The PDK used here is IHP SG13G2 with a modified .lib file: the timing, capacitance and power values were changed, while the .lef, .gds and wire RC files are unchanged. All results below are for the modified .lib, and differ from what the original PDK gives.

File: src/rtl/deal_controller.sv
// deal_controller: Baccarat dealing sequencer (Moore FSM).
// Steps the datapath through loading two cards each for player and dealer,
// applies the third-card rules, then shows the result on the win lights.
// Optional debug port: define DEAL_STATE_DEBUG_EN to expose the state as state_dbg.
module deal_controller (
    input  logic       slow_clock,
    input  logic       resetb,
    input  logic [3:0] pscore,
    input  logic [3:0] dscore,
    input  logic [3:0] pcard3,
`ifdef DEAL_STATE_DEBUG_EN
    output logic [3:0] state_dbg,
`endif
    output logic       load_pcard1,
    output logic       load_pcard2,
    output logic       load_pcard3,
    output logic       load_dcard1,
    output logic       load_dcard2,
    output logic       load_dcard3,
    output logic       player_win_light,
    output logic       dealer_win_light
);

    typedef enum logic [3:0] {
        StP1   = 4'd0,
        StD1   = 4'd1,
        StP2   = 4'd2,
        StD2   = 4'd3,
        StEval = 4'd4,
        StP3   = 4'd5,
        StBank = 4'd6,
        StD3   = 4'd7,
        StDone = 4'd8
    } state_e;

    state_e state_q, state_d;

    logic       natural;
    logic       p_low;
    logic       p_stand;
    logic       d_low;
    logic [3:0] bank_v;
    logic       dealer_draws;

    // Score classification; scores 10-15 fall into none of these buckets.
    always_comb begin
        natural = ((pscore >= 4'd8) && (pscore <= 4'd9)) ||
                  ((dscore >= 4'd8) && (dscore <= 4'd9));
        p_low   = (pscore <= 4'd5);
        p_stand = (pscore == 4'd6) || (pscore == 4'd7);
        d_low   = (dscore <= 4'd5);
    end

    // Banker third-card rule, keyed on the player's third card value.
    always_comb begin
        bank_v       = 4'd0;
        dealer_draws = 1'b0;
        // Face cards (10-13) and "no card" count as zero.
        if ((pcard3 >= 4'd1) && (pcard3 <= 4'd9)) begin
            bank_v = pcard3;
        end
        case (dscore)
            4'd0, 4'd1, 4'd2: dealer_draws = 1'b1;
            4'd3:             dealer_draws = (bank_v != 4'd8);
            4'd4:             dealer_draws = (bank_v >= 4'd2) && (bank_v <= 4'd7);
            4'd5:             dealer_draws = (bank_v >= 4'd4) && (bank_v <= 4'd7);
            4'd6:             dealer_draws = (bank_v >= 4'd6) && (bank_v <= 4'd7);
            default:          dealer_draws = 1'b0;
        endcase
    end

    // State register; reset forces the first load state immediately.
    always_ff @(posedge slow_clock or negedge resetb) begin
        if (!resetb) begin
            state_q <= StP1;
        end else begin
            state_q <= state_d;
        end
    end

    // Next-state logic.
    always_comb begin
        state_d = StP1;
        case (state_q)
            StP1:   state_d = StD1;
            StD1:   state_d = StP2;
            StP2:   state_d = StD2;
            StD2:   state_d = StEval;
            StEval: begin
                if (natural) begin
                    state_d = StDone;
                end else if (p_low) begin
                    state_d = StP3;
                end else if (p_stand && d_low) begin
                    state_d = StD3;
                end else begin
                    state_d = StDone;
                end
            end
            StP3:   state_d = StBank;
            StBank: state_d = dealer_draws ? StD3 : StDone;
            StD3:   state_d = StDone;
            StDone: state_d = StDone;
            // Unused encodings recover to the start of a hand.
            default: state_d = StP1;
        endcase
    end

    // Moore outputs: one load enable per load state, lights only when done.
    always_comb begin
        load_pcard1      = 1'b0;
        load_pcard2      = 1'b0;
        load_pcard3      = 1'b0;
        load_dcard1      = 1'b0;
        load_dcard2      = 1'b0;
        load_dcard3      = 1'b0;
        player_win_light = 1'b0;
        dealer_win_light = 1'b0;
        case (state_q)
            StP1:   load_pcard1 = 1'b1;
            StD1:   load_dcard1 = 1'b1;
            StP2:   load_pcard2 = 1'b1;
            StD2:   load_dcard2 = 1'b1;
            StP3:   load_pcard3 = 1'b1;
            StD3:   load_dcard3 = 1'b1;
            StDone: begin
                // A tie lights both.
                player_win_light = (pscore >= dscore);
                dealer_win_light = (dscore >= pscore);
            end
            default: ;
        endcase
    end

`ifdef DEAL_STATE_DEBUG_EN
    assign state_dbg = state_q;
`endif

endmodule

File: config.mk
export PLATFORM = ihp-sg13g2
export DESIGN_NAME = deal_controller
export DESIGN_NICKNAME = d
export VERILOG_FILES = /design/src/rtl/deal_controller.sv
export SDC_FILE = /design/constraint.sdc
export NUM_CORES = 1
export LEC_CHECK = 0
export BUFFER_PORTS_ARGS = -buffer_cell sg13g2_buf_2
export CORE_AREA = 22 22 85 88
export CTS_BUF_LIST = sg13g2_buf_4 sg13g2_buf_8
export DETAILED_ROUTE_END_ITERATION = 12
export DIE_AREA = 0 0 107 110
export LIB_FILES = /design/modified/sg13g2_stdcell_typ_1p20V_25C.lib
export SYNTH_ARGS = -nofsm -noshare
export SYNTH_HDL_FRONTEND = slang
export SYNTH_SLANG_ARGS = --single-unit
File: constraint.sdc
create_clock -name slow_clock -period 1 [get_ports slow_clock]
set_input_delay 0.15 -clock slow_clock [delete_from_list [all_inputs] [get_ports slow_clock]]
set_output_delay 0.15 -clock slow_clock [all_outputs]
set_load 0.02 [all_outputs]
File: ihp-sg13g2_excerpts/config.mk
# Excerpt of ihp-sg13g2/config.mk
# The design's config.mk overrides what is set with ?=.
export DONT_USE_CELLS += \
sg13g2_lgcp_1 \
sg13g2_sighold \
sg13g2_slgcp_1 \
sg13g2_dfrbp_2
export IO_PLACER_V ?= Metal2
export IO_PLACER_H ?= Metal3
export MIN_ROUTING_LAYER    ?= Metal2
export MAX_ROUTING_LAYER    ?= Metal5
File: ihp-sg13g2_excerpts/tech.lef
# Excerpt of ihp-sg13g2/lef/sg13g2_tech.lef
LAYER Metal1
  TYPE ROUTING ;
  DIRECTION HORIZONTAL ;
  PITCH 0.42 ;
  WIDTH 0.16 ;
END Metal1
LAYER Metal2
  TYPE ROUTING ;
  DIRECTION VERTICAL ;
  PITCH 0.48 ;
  WIDTH 0.20 ;
END Metal2
LAYER Metal3
  TYPE ROUTING ;
  DIRECTION HORIZONTAL ;
  PITCH 0.42 ;
  WIDTH 0.20 ;
END Metal3
LAYER Metal4
  TYPE ROUTING ;
  DIRECTION VERTICAL ;
  PITCH 0.48 ;
  WIDTH 0.20 ;
END Metal4
LAYER Metal5
  TYPE ROUTING ;
  DIRECTION HORIZONTAL ;
  PITCH 0.42 ;
  WIDTH 0.20 ;
END Metal5
# Excerpt of ihp-sg13g2/lef/sg13g2_stdcell.lef
SITE CoreSite
  CLASS CORE ;
  SIZE 0.48 BY 3.78 ;
END CoreSite
File: ihp-sg13g2_excerpts/setRC.tcl
# Excerpt of ihp-sg13g2/setRC.tcl
# kohm/um and pF/um, for estimates until the routed wires are extracted.
set_layer_rc -layer Metal2 -resistance 2.53519E-03 -capacitance 1.69121E-04
set_layer_rc -layer Metal3 -resistance 1.54329E-03 -capacitance 1.82832E-04
set_layer_rc -layer Metal4 -resistance 6.31424E-04 -capacitance 1.66454E-04
set_layer_rc -layer Metal5 -resistance 6.84051E-04 -capacitance 8.57431E-05
set_wire_rc -signal -resistance 2.07259E-03 -capacitance 1.73072E-04
set_wire_rc -clock -resistance 2.48603E-03 -capacitance 1.44812E-04
File: ihp-sg13g2_excerpts/modified/cells.lib
/* modified .lib: these are not the original PDK's values */
/* Excerpt of the modified library that the flow read. It holds, for a selection of cell families,
   the type with the most instances after synthesis of the first run. Some cells of the worst setup
   path after synthesis of the first run are included. Delay tables are given for some arcs of that
   path, cut to the rows and columns near its slews and loads. The other tables are samples, cut to
   their first index points. Other cells, attributes and tables are omitted. */
/* /design/modified/sg13g2_stdcell_typ_1p20V_25C.lib (modified) */
library (sg13g2_stdcell_typ_1p20V_25C) {
  delay_model : table_lookup;
  capacitive_load_unit (1,pf);
  leakage_power_unit : "1pW";
  time_unit : "1ns";
  voltage_unit : "1V";
  nom_voltage : 1.2;
  power_lut_template (POWER_7x7ds1) {
    variable_1 : input_transition_time;
    variable_2 : total_output_net_capacitance;
  }
  lu_table_template (TIMING_DELAY_7x7ds1) {
    variable_1 : input_net_transition;
    variable_2 : total_output_net_capacitance;
  }
  power_lut_template (passive_POWER_7x1ds1) {
    variable_1 : input_transition_time;
  }
  cell (sg13g2_a21oi_1) {
    area : 9.072;
    cell_leakage_power : 116.767;
    pin (Y) {
      direction : "output";
      function : "!((A1*A2)+B1)";
      timing () {
        related_pin : "A1";
        timing_sense : negative_unate;
        timing_type : combinational;
        cell_rise (TIMING_DELAY_7x7ds1) {
          index_1 ("0.0186, 0.0966, 0.174");
          index_2 ("0.001, 0.0234, 0.039");
          values ( \
            "0.0591069, 0.225166, 0.338607", \
            "0.0915362, 0.266064, 0.38004", \
            "0.109288, 0.30045, 0.415876" \
          );
        }
      }
    }
    pin (A1) {
      direction : "input";
      capacitance : 0.00286322;
      rise_capacitance : 0.00283662;
      fall_capacitance : 0.00288982;
    }
    pin (A2) {
      direction : "input";
      capacitance : 0.00289702;
      rise_capacitance : 0.00294103;
      fall_capacitance : 0.002853;
    }
    pin (B1) {
      direction : "input";
      capacitance : 0.00273438;
      rise_capacitance : 0.00280136;
      fall_capacitance : 0.0026674;
    }
  }
  cell (sg13g2_and2_1) {
    area : 9.072;
    cell_leakage_power : 199.535;
    pin (X) {
      direction : "output";
      function : "(A*B)";
      timing () {
        related_pin : "A";
        timing_sense : positive_unate;
        timing_type : combinational;
        cell_rise (TIMING_DELAY_7x7ds1) {
          index_1 ("0.0186, 0.0966, 0.174");
          index_2 ("0.001, 0.0234");
          values ( \
            "0.079557, 0.162098", \
            "0.118185, 0.201894", \
            "0.143533, 0.228234" \
          );
        }
      }
    }
    pin (A) {
      direction : "input";
      capacitance : 0.00188149;
      rise_capacitance : 0.00188283;
      fall_capacitance : 0.00188015;
    }
    pin (B) {
      direction : "input";
      capacitance : 0.00187673;
      rise_capacitance : 0.00191623;
      fall_capacitance : 0.00183723;
    }
  }
  cell (sg13g2_dfrbpq_1) {
    area : 48.9888;
    cell_leakage_power : 668.776;
    pin (Q) {
      direction : "output";
      function : "IQ";
      timing () {
        related_pin : "CLK";
        timing_sense : non_unate;
        timing_type : rising_edge;
        cell_fall (TIMING_DELAY_7x7ds1) {
          index_1 ("0.0186, 0.0966");
          index_2 ("0.0234, 0.039, 0.0648");
          values ( \
            "0.217483, 0.25348, 0.312893", \
            "0.256727, 0.292867, 0.352249" \
          );
        }
      }
    }
    pin (CLK) {
      direction : "input";
      capacitance : 0.00249271;
      rise_capacitance : 0.00267242;
      fall_capacitance : 0.00228306;
      internal_power () {
        rise_power (passive_POWER_7x1ds1) {
          index_1 ("0.0186, 0.0966");
          values ( \
            "0.0150236, 0.0144983" \
          );
        }
      }
    }
    pin (D) {
      direction : "input";
      capacitance : 0.00127766;
      rise_capacitance : 0.00126858;
      fall_capacitance : 0.00128675;
    }
    pin (RESET_B) {
      direction : "input";
      capacitance : 0.00457799;
      rise_capacitance : 0.00458693;
      fall_capacitance : 0.00457054;
    }
    ff (IQ,IQN) {
      clear : "RESET_B'";
      clocked_on : "CLK";
      next_state : "D";
    }
  }
  cell (sg13g2_inv_1) {
    area : 5.4432;
    cell_leakage_power : 72.4537;
    pin (Y) {
      direction : "output";
      function : "!(A)";
      timing () {
        related_pin : "A";
        timing_sense : negative_unate;
        timing_type : combinational;
        cell_rise (TIMING_DELAY_7x7ds1) {
          index_1 ("0.0186, 0.0966, 0.174");
          index_2 ("0.001, 0.0234, 0.039");
          values ( \
            "0.0224155, 0.0925376, 0.139669", \
            "0.0434184, 0.138843, 0.187853", \
            "0.0539106, 0.175523, 0.230248" \
          );
        }
      }
    }
    pin (A) {
      direction : "input";
      capacitance : 0.0025807;
      rise_capacitance : 0.00262728;
      fall_capacitance : 0.00253414;
    }
  }
  cell (sg13g2_nand2_1) {
    area : 7.2576;
    cell_leakage_power : 83.683;
    pin (Y) {
      direction : "output";
      function : "!(A*B)";
      internal_power () {
        related_pin : "B";
        rise_power (POWER_7x7ds1) {
          index_1 ("0.0186, 0.0966");
          index_2 ("0.001, 0.0234");
          values ( \
            "0.00187979, 0.00202197", \
            "0.00173278, 0.00189078" \
          );
        }
      }
    }
    pin (A) {
      direction : "input";
      capacitance : 0.00207787;
      rise_capacitance : 0.0021079;
      fall_capacitance : 0.00204784;
    }
    pin (B) {
      direction : "input";
      capacitance : 0.00214425;
      rise_capacitance : 0.00222914;
      fall_capacitance : 0.00205934;
    }
  }
  cell (sg13g2_nand3b_1) {
    area : 12.7008;
    pin (Y) {
      direction : "output";
      function : "!(!A_N*B*C)";
      timing () {
        related_pin : "C";
        timing_sense : negative_unate;
        timing_type : combinational;
        cell_fall (TIMING_DELAY_7x7ds1) {
          index_1 ("0.0186, 0.0966");
          index_2 ("0.001, 0.0234");
          values ( \
            "0.0602347, 0.196311", \
            "0.0852217, 0.226951" \
          );
        }
      }
    }
    pin (A_N) {
      direction : "input";
      capacitance : 0.00160024;
      rise_capacitance : 0.00162181;
      fall_capacitance : 0.00157866;
    }
    pin (B) {
      direction : "input";
      capacitance : 0.00214062;
      rise_capacitance : 0.00221673;
      fall_capacitance : 0.00206451;
    }
    pin (C) {
      direction : "input";
      capacitance : 0.00215268;
      rise_capacitance : 0.00224003;
      fall_capacitance : 0.00206534;
    }
  }
  cell (sg13g2_nor2_1) {
    area : 7.2576;
    cell_leakage_power : 152.579;
    pin (Y) {
      direction : "output";
      function : "!(A+B)";
      timing () {
        related_pin : "B";
        timing_sense : negative_unate;
        timing_type : combinational;
        cell_rise (TIMING_DELAY_7x7ds1) {
          index_1 ("0.0186, 0.0966");
          index_2 ("0.001, 0.0234");
          values ( \
            "0.0368614, 0.174599", \
            "0.060651, 0.211316" \
          );
        }
      }
      internal_power () {
        related_pin : "B";
        rise_power (POWER_7x7ds1) {
          index_1 ("0.0186, 0.0966, 0.174");
          index_2 ("0.001, 0.0234, 0.039");
          values ( \
            "0.00330643, 0.00392486, 0.00392857", \
            "0.00318295, 0.00354993, 0.00360251", \
            "0.00341104, 0.00351719, 0.00354537" \
          );
        }
      }
    }
    pin (A) {
      direction : "input";
      capacitance : 0.00316231;
      rise_capacitance : 0.00313267;
      fall_capacitance : 0.00319195;
    }
    pin (B) {
      direction : "input";
      capacitance : 0.00303582;
      rise_capacitance : 0.00311248;
      fall_capacitance : 0.00295915;
    }
  }
  cell (sg13g2_nor4_1) {
    area : 10.8864;
    pin (Y) {
      direction : "output";
      function : "!(A+B+C+D)";
      timing () {
        related_pin : "A";
        timing_sense : negative_unate;
        timing_type : combinational;
        cell_rise (TIMING_DELAY_7x7ds1) {
          index_1 ("0.0186, 0.0966, 0.174, 0.3294");
          index_2 ("0.001, 0.0234, 0.039");
          values ( \
            "0.120505, 0.397906, 0.588609", \
            "0.146807, 0.42502, 0.616205", \
            "0.164332, 0.445101, 0.636665", \
            "0.188261, 0.480644, 0.672819" \
          );
        }
      }
    }
    pin (A) {
      direction : "input";
      capacitance : 0.00310622;
      rise_capacitance : 0.0030705;
      fall_capacitance : 0.00314193;
    }
    pin (B) {
      direction : "input";
      capacitance : 0.00312312;
      rise_capacitance : 0.00311362;
      fall_capacitance : 0.0031326;
    }
    pin (C) {
      direction : "input";
      capacitance : 0.00309122;
      rise_capacitance : 0.00310562;
      fall_capacitance : 0.00307682;
    }
    pin (D) {
      direction : "input";
      capacitance : 0.00294589;
      rise_capacitance : 0.00304144;
      fall_capacitance : 0.00285036;
    }
  }
  cell (sg13g2_o21ai_1) {
    area : 9.072;
    cell_leakage_power : 246.948;
    pin (Y) {
      direction : "output";
      function : "!((A1+A2)*B1)";
      timing () {
        related_pin : "A1";
        timing_sense : negative_unate;
        timing_type : combinational;
        cell_rise (TIMING_DELAY_7x7ds1) {
          index_1 ("0.0186, 0.0966, 0.174");
          index_2 ("0.001, 0.0234, 0.039");
          values ( \
            "0.0641678, 0.214682, 0.317745", \
            "0.0915344, 0.245791, 0.349125", \
            "0.109329, 0.272414, 0.376127" \
          );
        }
      }
    }
    pin (A1) {
      direction : "input";
      capacitance : 0.00266352;
      rise_capacitance : 0.0027367;
      fall_capacitance : 0.00259035;
    }
    pin (A2) {
      direction : "input";
      capacitance : 0.00263907;
      rise_capacitance : 0.00278676;
      fall_capacitance : 0.00249139;
    }
    pin (B1) {
      direction : "input";
      capacitance : 0.00253561;
      rise_capacitance : 0.0026067;
      fall_capacitance : 0.00246452;
    }
  }
  cell (sg13g2_or4_1) {
    area : 14.5152;
    cell_leakage_power : 270.558;
    pin (X) {
      direction : "output";
      function : "(A+B+C+D)";
      timing () {
        related_pin : "A";
        timing_sense : positive_unate;
        timing_type : combinational;
        cell_rise (TIMING_DELAY_7x7ds1) {
          index_1 ("0.0186, 0.0966, 0.174");
          index_2 ("0.001, 0.0234, 0.039");
          values ( \
            "0.0749805, 0.152282, 0.201327", \
            "0.122799, 0.199931, 0.248993", \
            "0.155843, 0.234345, 0.283229" \
          );
        }
      }
    }
    pin (A) {
      direction : "input";
      capacitance : 0.00287251;
      rise_capacitance : 0.00288713;
      fall_capacitance : 0.00285789;
    }
    pin (B) {
      direction : "input";
      capacitance : 0.00277184;
      rise_capacitance : 0.0028108;
      fall_capacitance : 0.00273289;
    }
    pin (C) {
      direction : "input";
      capacitance : 0.00273547;
      rise_capacitance : 0.00279206;
      fall_capacitance : 0.0026789;
    }
    pin (D) {
      direction : "input";
      capacitance : 0.00264434;
      rise_capacitance : 0.00276009;
      fall_capacitance : 0.00252859;
    }
  }
  cell (sg13g2_xor2_1) {
    area : 14.5152;
    cell_leakage_power : 292.011;
    pin (X) {
      direction : "output";
      function : "(A^B)";
      timing () {
        related_pin : "A";
        timing_sense : non_unate;
        timing_type : combinational;
        cell_rise (TIMING_DELAY_7x7ds1) {
          index_1 ("0.0186, 0.0966, 0.174");
          index_2 ("0.001, 0.0234");
          values ( \
            "0.0839785, 0.272654", \
            "0.124896, 0.319987", \
            "0.149935, 0.359831" \
          );
        }
      }
    }
    pin (A) {
      direction : "input";
      capacitance : 0.00528565;
      rise_capacitance : 0.00534856;
      fall_capacitance : 0.00522273;
    }
    pin (B) {
      direction : "input";
      capacitance : 0.00472476;
      rise_capacitance : 0.00479943;
      fall_capacitance : 0.00465009;
    }
  }
}
# results with the modified .lib
---- Word level (Yosys, flattened, before mapping) ----
Cells that the tools add are included.
Widths: inputs -> output; s select.
storage, ports and cells
  output and inout port bits .............. 8
  memories ................................ 0
  RAM bits ................................ 0
  bits in latches ......................... 0
  register bits ........................... 4
  input port bits ......................... 14
  bits in read-only memories .............. 0
  word-level logic and storage cells ...... 60
operators by class
  divide/modulo/power cells ............... 0
  reduce and logical (&&, ||, !) cells .... 13
  order comparisons ....................... 14
  equality and inequality tests ........... 17
  multipliers ............................. 0
  multiplexer cells ....................... 15
  shifts and indexed selects .............. 0
  add/subtract/negate cells ............... 0
  bitwise operators ....................... 0
operators with widths
  cell                count
  $eq 4x3->1 const B  9
  $pmux 4 s8          1
  $mux 4              5
  $eq 4x2->1 const B  4
  $le 4x3->1 const B  3
  $le 4x4->1 const B  3
  $eq 4x1->1 const B  2
  $ge 4x3->1 const B  2
  $ge 4x4->1          2
  $ge 4x4->1 const B  2
  $logic_not 4->1     2
  $mux 1              8
  $logic_and 1x1->1   7
  $pmux 1 s5          1
  $eq 4x4->1 const B  1
  $ge 4x1->1 const B  1
  $ge 4x2->1 const B  1
  $ne 4x4->1 const B  1
  $reduce_or 3->1     1
  $logic_or 1x1->1    2
  $reduce_or 2->1     1

---- Depth between registers and ports, before layout ----
Gate-level depths: netlist of the first run.
  word-level depth ........................ 8
  gate-level depth with buffers ........... 5

---- Least setup slack after synthesis of the first run ----
OpenSTA, ideal clock, no wires.
  path type ............................... register to output
  from .................................... register state_q[0]
  to ...................................... output port player_win_light
  arrival time ............................ 793 ps
  data required time ...................... 850 ps
  setup slack ............................. 57 ps
  cell stages (with the launch flop) ...... 4
  cells stage by stage .................... dfrbpq_1 nor2_1 nand3b_1 nor4_1
on the way
  cells in the longest elaborated chain, start to end .. 2
RTL lines
  element                 line  RTL
  from (decl)             36    state_e state_q, state_d;
  from (signal assigned)  75    state_q <= StP1;
  from (signal assigned)  77    state_q <= state_d;
  $eq 4x4->1              119   case (state_q)
  $mux 1                  119
  to (decl)               20    output logic player_win_light,
Every way passes these cells.

---- Worst setup path in the final report of the first run ----
  from .................................... register state_q[1]
  to ...................................... output port load_pcard2
on the way
  cells in the longest elaborated chain, start to end .. 2
RTL lines
  element     line  RTL
  $eq 4x2->1  119
  $mux 1      119
  to (decl)   15    output logic load_pcard2,
Every way passes these cells.

---- Use of the excerpt's cells after synthesis of the first run ----
instances and area
  cell              count  area of all instances (um^2)
  nor2_1            8      58.1
  nor4_1            6      65.3
  nand2_1           6      43.5
  inv_1             5      27.2
  dfrbpq_1          4      196.0
  a21oi_1           4      36.3
  o21ai_1           4      36.3
  and2_1            3      27.2
  or4_1             2      29.0
  xor2_1            1      14.5
  nand3b_1          1      12.7
  other types (10)  21     208.6
  all cells         65     754.8

---- Cell delays on the worst setup path before layout of the first run ----
OpenSTA, ideal clock, no wires.
start of the path
  path type ............................... register to output
  clock arrival at the launching flip-flop .. 0.0000 ns
arc by arc
  cell      arc     edges       input slew (ns)  fanout  output load (pF)  arc delay (ns)
  dfrbpq_1  CLK->Q  rise->fall  0.0000           9       0.0242            0.2100
  nor2_1    B->Y    fall->rise  0.0843           2       0.0045            0.0802
  nand3b_1  C->Y    rise->fall  0.0704           3       0.0079            0.1196
  nor4_1    A->Y    fall->rise  0.0973           1       0.0200            0.3830
at the end point
  arrival time ............................ 0.7927 ns
  data required time ...................... 0.8500 ns
  setup slack ............................. 0.0573 ns

# results with the modified .lib
==> results.toml, run 1 <==
[critical_path]
rr_worst_depth = 6
crit_chain = "buf_2 > inv_2 > nor4_1 > buf_2"
critPathMaxStageDelay_ns = 0.20
crit_arrival_ns = 1.03
end_kind = "primary output"
slowest_stage = "dfrbpq_1"
cp_top_family = "buffers and inverters"
cp.depth = 4
worstSetupStartpointType = "flip-flop"
cp_common_cell = "buf_2"
cp.required_ns = 0.85
crit_fanout = 6
worst-path-buf-inv = 3
critPathKind = "flip-flop to primary output"

[logic_synthesis]
synth-simple-area-share_pct = 55.53
synth_top_area_share_pct = 25.96
synthesis.area_sq_um = 754.8
synth_comb_area_leader = "simple AND/OR/NAND/NOR gates"
synth.avg_cell_area_sq_um = 11.61
ys_warn_count = 1
yosysTopAreaCell = "dfrbpq_1"
synth.area.mux_share_pct = 0
yosysSeqAreaShare_pct = 25.96
synth.distinct_cells = 21
synthCells = 65
syn_nets = 79
yosys-top-cells-area = "dfrbpq_1 (26%), nor4_1 (8.7%), nor2_1 (7.7%), nor2b_1 (7.2%), nand2_1 (5.8%)"
synth_xor_area_share_pct = 1.923
synth-compound-area-share_pct = 12.98
ys_seq_elements = 4

[die]
die_h_microns = 110
io_pins = 22
core_area_sq_um = 4041
initial_core_util_pct = 18.68
die-area_sq_um = 11770
rows = 17
num_tap_cells = 0
chipWidth_microns = 107

[final_layout]
layout-drive-gt1-share_pct = 38.10
n_fill_cell = 298
nets = 121
top_regs = "state_q: 4 flops"
area_delta_synth_final_pct = 60.10
layout.cells.non_filler = 105
largest-register = "state_q"
diodes = 0
largest_register_ffs = 4
fin_area_sq_um = 1208

[global_routing]
grt_max_degree = 7
track_usage_pct = 2.803
grt_pass1_vias = 602
grt_pass1_wl_microns = 3585
grt_antenna_before_repair = 0
grt_overflow = 0

[pwr]
p_per_area_nw_per_um2 = 1004
p_leak_nw = 347.0
ir_drop_mv = 4.643

[run_status]
status = "complete, but fails checks"
failed_checks = "setup timing"

[routing]
drt-pass1-iter-count = 4
post_drt_wl_per_cell_microns = 21.90
drtAntennaViolNets = 0
via_per_inst = 5.495
drcViolationCount = 0
wirelength_microns = 2300
vias = 577
dr.first_iter.drc_count = 34

[cts]
hold_buffers = 0
cts_tree = "done"
clockBufferDepth = 2
path_clk_slew_ns = 0.04
clkSinkCount = 4
htree_levels = 1
cts_buffers = 3
root_buffer = "buf_4"
clk_latency_ns = 0.22

[place]
gp_congestion = 0.5516
dpl.hpwl_microns = 1871
dpl_worst_slack_ns = -0.1192
post_dp_cell_area_sq_um = 1041
place_inst = 99
io_buffers = 21

[hold_path]
hold_path_class = "input pin to async pin"

[sta]
max_clock_freq_mhz = 850.9
slew_headroom_pct = 90.17
hold_viol = 0
worst_pin_slew_ns = 0.2466
timing.final.max_slew_violations = 0
finalCritPeriodShare_pct = 117.5
finClkSkew_ns = 0.002899
drv_fanout = 0
setup_viol = 9
whs_ns = 0.1733
fin_ws_ns = -0.1752
fin_crit_ns = 1.175
rsz0062_at_grt = "true"

[run]
max_cap_viol_count = 0
Yosys cell counts:
cell	number
nor3_1	4
nor2b_1	6
nand3_1	2
dfrbpq_1	4
and2_1	3
and4_1	1
nor4_1	6
nand3b_1	1
o21ai_1	4
a22oi_1	1
a21oi_1	4
nand4_1	1
or2_1	1
inv_1	5
xor2_1	1
nor2b_2	1
a221oi_1	1
nand2b_1	3
or4_1	2
nor2_1	8
nand2_1	6
routing by layer:
metal   wire (microns)  track usage (%)  up-vias
Metal5               0                0        -
Metal2            1091            5.637      256
Metal3            1199            5.541        5
Metal1               -                -      316
Metal4               8                0        0
through the flow:
stage	power [W]	util, %	setup TNS (ns)
finish	0.001214	29.91	-1.045
floorplan	0.0007399	-	0
CTS	0.001140	28.42	-1.089
global placement	0.0009260	25.77	-0.1731
global route	0.001291	29.91	-1.655
detailed placement	0.0009389	25.77	-0.3649
timing repair:
action / in CTS / in global routing
setup buffers: 3 / 0
endpoints found under the setup margin: 8 / 9
gates resized for setup: 8 / 11
pin swaps: 4 / 1
cloned: 0 / 0
endpoints found under the hold margin: 0 / 0
path summary, 6_finish.rpt:
kind	endpoint	slack, ns	startpoint
min in group slow_clock	state_q[0]	0.38	pscore[3]
setup reg to reg	state_q[2]	-0.06	state_q[1]
hold reg to reg	state_q[1]	0.40	state_q[3]
setup / recovery	load_pcard2	-0.18	state_q[1]
max in group asynchronous	state_q[0]	0.80	resetb
hold / removal	state_q[3]	0.17	resetb
power breakdown:
| part | total [W] | switching [W] | internal, W |
|---|---|---|---|
| registers | 0.000465 | 0.0000310 | 0.000434 |
| clock network | 0.000147 | 0.0000446 | 0.000102 |
| logic | 0.000602 | 0.000307 | 0.000295 |
| total | 0.00121 | 0.000383 | 0.000831 |
kinds of logic (layout without fill, tap and decap cells):
kind of cell	count (synthesis)	after routing
buffers and inverters	5	45
XOR/XNOR	1	1
AND/OR/NAND/NOR	45	45
AO/OA/AOI/OAI	10	10
flip-flops	4	4
worst register-to-register path, stage delays in order, from the launching register on:
cell	delay, ns
dfrbpq_1	0.20
buf_2	0.16
inv_2	0.08
nand2_1	0.09
nor2_2	0.08
buf_1	0.11
or4_1	0.23
placed cells by master, fill, tap and decap left out, types with 2 or more instances in the layout:
cell / n
buf_1: 13
nand3_1: 2
nor4_1: 5
buf_8: 3
nand2_2: 2
buf_4: 3
nand2_1: 4
or4_1: 2
nor3_2: 3
nor2_1: 6
dfrbpq_2: 3
and2_1: 3
a21oi_1: 4
o21ai_1: 4
inv_1: 4
nor2b_1: 6
buf_2: 21
nor2_2: 2
nand2b_1: 3
cell type report:
type / count / area [sq um] / share of cell area (%)
timing repair buffer: 37 / 355.6 / 29.43
inverter: 5 / 29.03 / 2.402
multi-input combinational: 56 / 578.8 / 47.90
sequential: 4 / 201.4 / 16.67
clock buffer: 3 / 43.55 / 3.604
Note: power is estimated with default switching activity, not from simulation.
==> inputs of run 2 (changes only) <==
- MAX_ROUTING_LAYER: default -> Metal4
# results with the modified .lib
==> run 2 against run 1 <==
  * The run still ends with setup timing unresolved
  * Die area is the same
  * Sequential power about the same
  * Clock skew barely moved
  * Worst setup slack got worse by 0.0016 ns
  * Routed wire length down 0.13%
  * Critical path type unchanged
  * Largest power group unchanged
==> results.toml, run 2 (synthesized netlist as in run 1, its figures left out) <==
[routing]
drcViolationCount = 0
wirelength_microns = 2297
via_per_inst = 5.438
post_drt_wl_per_cell_microns = 21.88
dr.first_iter.drc_count = 31
vias = 571
drtAntennaViolNets = 0
drt-pass1-iter-count = 4

[die]
rows = 17
num_tap_cells = 0
io_pins = 22
chipWidth_microns = 107
die-area_sq_um = 11770
initial_core_util_pct = 18.68
die_h_microns = 110
core_area_sq_um = 4041

[place]
gp_congestion = 0.6869
dpl_worst_slack_ns = -0.1192
dpl.hpwl_microns = 1871
io_buffers = 21
place_inst = 99

[global_routing]
grt_pass1_vias = 605
grtUsagemetal2_pct = 5.637
grt_pass1_wl_microns = 3585
grt_overflow = 0
grt_max_degree = 7
grt_busiest_layer = "Metal2"
grt_antenna_before_repair = 0
metal3_usage_pct = 5.541
metal4_usage_pct = 0
track_usage_pct = 3.883

[final_layout]
area_delta_synth_final_pct = 60.10
largest-register = "state_q"
layout.cells.non_filler = 105
n_fill_cell = 298
multiInputGateArea_sq_um = 578.8
layout-drive-gt1-share_pct = 38.10
seq_area_sq_um = 201.4
diodes = 0
layout_commonest_cell = "buf_2"
largest_register_ffs = 4
final_cell_mix = "buf_2 (21), buf_1 (13), nor2b_1 (6), nor2_1 (6), nor4_1 (5)"
nets = 121
top_regs = "state_q: 4 flops"

[pwr]
p_per_area_nw_per_um2 = 1004
p_leak_nw = 347.0
ir_drop_mv = 4.638
p_total_w = 0.001213

[cts]
cts_buffers = 3
clk_latency_ns = 0.22
htree_levels = 1
root_buffer = "buf_4"
clockBufferDepth = 2
path_clk_slew_ns = 0.04
clkSinkCount = 4
cts_tree = "done"

[run]
max_cap_viol_count = 0

[run_status]
status = "complete, but fails checks"
failed_checks = "setup timing"

[critical_path]
critPathKind = "flip-flop to primary output"
rr_worst_depth = 6
crit_arrival_ns = 1.03
worstSetupStartpointType = "flip-flop"
startpoint = "state_q[1]"
timing.rr.end = "state_q[2]"
r2r_slack_ns = -0.06
end_kind = "primary output"
crit-reg2reg-launch = "state_q[1]"
cp.required_ns = 0.85
crit_fanout = 6

[sta]
worst_pin_slew_ns = 0.2471
timing.final.max_slew_violations = 0
setup_viol = 9
rsz0062_at_grt = "true"
drv_fanout = 0
fin_ws_ns = -0.1768
fin_crit_ns = 1.177
hold_viol = 0
max_clock_freq_mhz = 849.8
finClkSkew_ns = 0.002896
slew_headroom_pct = 90.15
whs_ns = 0.1732
finalCritPeriodShare_pct = 117.7

[hold_path]
hold_path_class = "input pin to async pin"
==> run 2: timing repair <==
action,CTS,global route
setup endpoints to repair,8,9
hold buffers,0,0
endpoints found under the hold margin,0,0
setup buffers,3,0
gates resized for setup,8,11
pin swaps,4,1
==> run 2: worst max-delay path by stage <==
stage                     slack (ns)               end
after floorplan                 0.06  player_win_light
after global placement         -0.06  dealer_win_light
after detailed placement       -0.12  dealer_win_light
after CTS                      -0.17  player_win_light
after global routing           -0.23       load_pcard2
final                          -0.18       load_pcard2
==> run 2: per-layer routing <==
layer	wire, microns	share of wire, %
Metal2	1098	48
Metal4	4	0.17
Metal5	0	0
Metal3	1194	52
==> run 2: worst max-delay path, stage by stage, from the launching register on <==
cell and delay, ns:
dfrbpq_1 0.20, buf_2 0.16, inv_2 0.08, nor4_1 0.16, buf_2 0.20
==> run 2: through the flow <==
stage	utilization, %	setup TNS [ns]	cell area, sq um
2_1_floorplan	-	0	754.8
3_3_place_gp	25.77	-0.1731	1041
3_5_place_dp	25.77	-0.3649	1041
4_1_cts	28.42	-1.089	1149
5_1_grt	29.91	-1.655	1208
6_report	29.91	-1.028	1208
==> run 2: final cells by class <==
type	instances	area share, %
Clock buffer	3	3.604
Inverter	5	2.402
Multi-Input combinational cell	56	47.90
Sequential cell	4	16.67
Timing Repair Buffer	37	29.43
==> run 2: report_power, final <==
| group | switching [W] | total, W | internal (W) |
|---|---|---|---|
| Combinational | 0.000306 | 0.000601 | 0.000295 |
| Clock | 0.0000446 | 0.000147 | 0.000102 |
| Sequential | 0.0000309 | 0.000465 | 0.000434 |
| Total | 0.000381 | 0.00121 | 0.000831 |
==> inputs of run 3 (changes only) <==
- SETUP_SLACK_MARGIN: default -> 0.3
# results with the modified .lib
==> run 3 against run 2 <==
  * The flow still finishes with violations (setup timing)
  * First-iteration DRC count increased by 87%
  * Global-route usage increased by 0.20 points
  * Worst hold slack got worse by 0.015 ns
  * Sequential power increased by 5.6%
  * Register-to-register slack improved by 0.05 ns
  * Non-clock buffer count increased by 10
  * Worst setup slack improved by 0.051 ns
  * Power increased by 15%
  * Maximum frequency increased by 4.6%
  * Cell area increased by 21%
  * Via count increased by 11%
==> results.toml, run 3 (synthesized netlist as in run 1, its figures left out) <==
[sta]
setup_viol = 9
finClkSkew_ns = 0.002800
rsz0062_at_grt = "true"
hold_viol = 0
drv_fanout = 0
whs_ns = 0.1580
timing.final.max_slew_violations = 0
fin_crit_ns = 1.125
fin_ws_ns = -0.1254
max_clock_freq_mhz = 888.6
finalCritPeriodShare_pct = 112.5
slew_headroom_pct = 88.80
worst_pin_slew_ns = 0.2809

[cts]
htree_levels = 1
hold_buffers = 0
root_buffer = "buf_4"
cts_tree = "done"
clkSinkCount = 4
cts_buffers = 3
clk_latency_ns = 0.23
path_clk_slew_ns = 0.04
clockBufferDepth = 2

[critical_path]
crit_fanout = 3
crit-reg2reg-launch = "state_q[2]"
endpoint = "player_win_light"
critPathMaxStageDelay_ns = 0.21
critPathKind = "flip-flop to primary output"
r2r_slack_ns = -0.01
worst-path-buf-inv = 1
crit_arrival_ns = 0.98
end_kind = "primary output"
timing.rr.end = "state_q[2]"
cp.required_ns = 0.85
cp_top_family = "simple AND/OR/NAND/NOR gates"
worstSetupStartpointType = "flip-flop"
crit_chain = "nor2_2 > nand3b_1 > nor4_2 > buf_2"
startpoint = "state_q[0]"
rr_worst_depth = 6
slowest_stage = "dfrbpq_2"
cp.depth = 4

[routing]
via_per_inst = 5.522
drcViolationCount = 0
post_drt_wl_per_cell_microns = 22.34
drt-pass1-iter-count = 4
drtAntennaViolNets = 0
wirelength_microns = 2569
vias = 635
dr.first_iter.drc_count = 58

[pwr]
ir_drop_mv = 13.26
p_total_w = 0.001392
p_leak_nw = 328.2
p_per_area_nw_per_um2 = 954.3

[final_layout]
top_regs = "state_q: 4 flops"
nets = 131
layout-drive-gt1-share_pct = 45.22
finish.utilization_pct = 36.10
multiInputGateArea_sq_um = 644.1
n_fill_cell = 276
largest_register_ffs = 4
final_cell_mix = "buf_1 (21), buf_2 (17), buf_8 (8)"
fin_area_sq_um = 1459
layout_commonest_cell = "buf_1"
largest-register = "state_q"
diodes = 0
area_delta_synth_final_pct = 93.27
seq_area_sq_um = 203.2

[global_routing]
grt_overflow = 0
grt_max_degree = 9
grt_pass1_wl_microns = 3808
track_usage_pct = 4.082
grt_pass1_vias = 613
grt_antenna_before_repair = 0

[place]
gp_congestion = 0.6647
dpl_worst_slack_ns = -0.1382
dpl.hpwl_microns = 1946
post_dp_cell_area_sq_um = 1067
io_buffers = 21

[die]
rows = 17
die_h_microns = 110
io_pins = 22
num_tap_cells = 0
core_area_sq_um = 4041
initial_core_util_pct = 18.68
chipWidth_microns = 107
die-area_sq_um = 11770

[run]
max_cap_viol_count = 0

[run_status]
failed_checks = "setup timing"
status = "complete, but fails checks"

[hold_path]
hold_path_class = "input pin to async pin"
run 3: cell types whose count changed in the layout (fill, tap and decap cells not counted), sizes merged:
cell,delta
buf,+10
run 3: routing by layer:
layer	vias to the layer above	wire length [microns]	share of wire (%)	GRT usage, %
Metal4	0	61	2.4	0
Metal5	-	0	0	-
Metal2	283	1482	58	7.884
Metal3	16	1024	40	4.299
Metal1	336	-	-	-
run 3: layout make-up:
cell class                 count  share of cell area, %
sequential                     4                  13.93
inverter                       5                  1.866
clock buffer                   3                  2.985
multi-input combinational     56                  44.15
timing repair buffer          47                  37.06
run 3: through the flow:
stage / std cells / TNS [ns]
after floorplan: 65 / 0
after global placement: 96 / -0.2905
after detailed placement: 96 / -0.4559
after CTS: 102 / -0.9057
after global routing: 115 / -1.228
final: 115 / -0.7066
run 3: how the worst min path moves through the flow:
stage	start	cells past startpoint	end
global placement	resetb	1	state_q[2]
finish	resetb	1	state_q[0]
global route	resetb	1	state_q[0]
CTS	resetb	1	state_q[2]
floorplan	resetb	0	state_q[0]
detailed placement	resetb	1	state_q[3]
run 3: what timing repair did:
action / 4_1_cts / 5_1_grt
setup buffers: 3 / 13
setup endpoints to repair: 12 / 12
gates cloned: 0 / 0
hold endpoints to repair: 0 / 0
resized for setup: 11 / 18
pin swaps: 6 / 7
run 3: power by group:
part | switching, W | internal (W)
sequential | 0.0000516 | 0.000440
combinational | 0.000348 | 0.000403
clock | 0.0000470 | 0.000102
total | 0.000447 | 0.000945
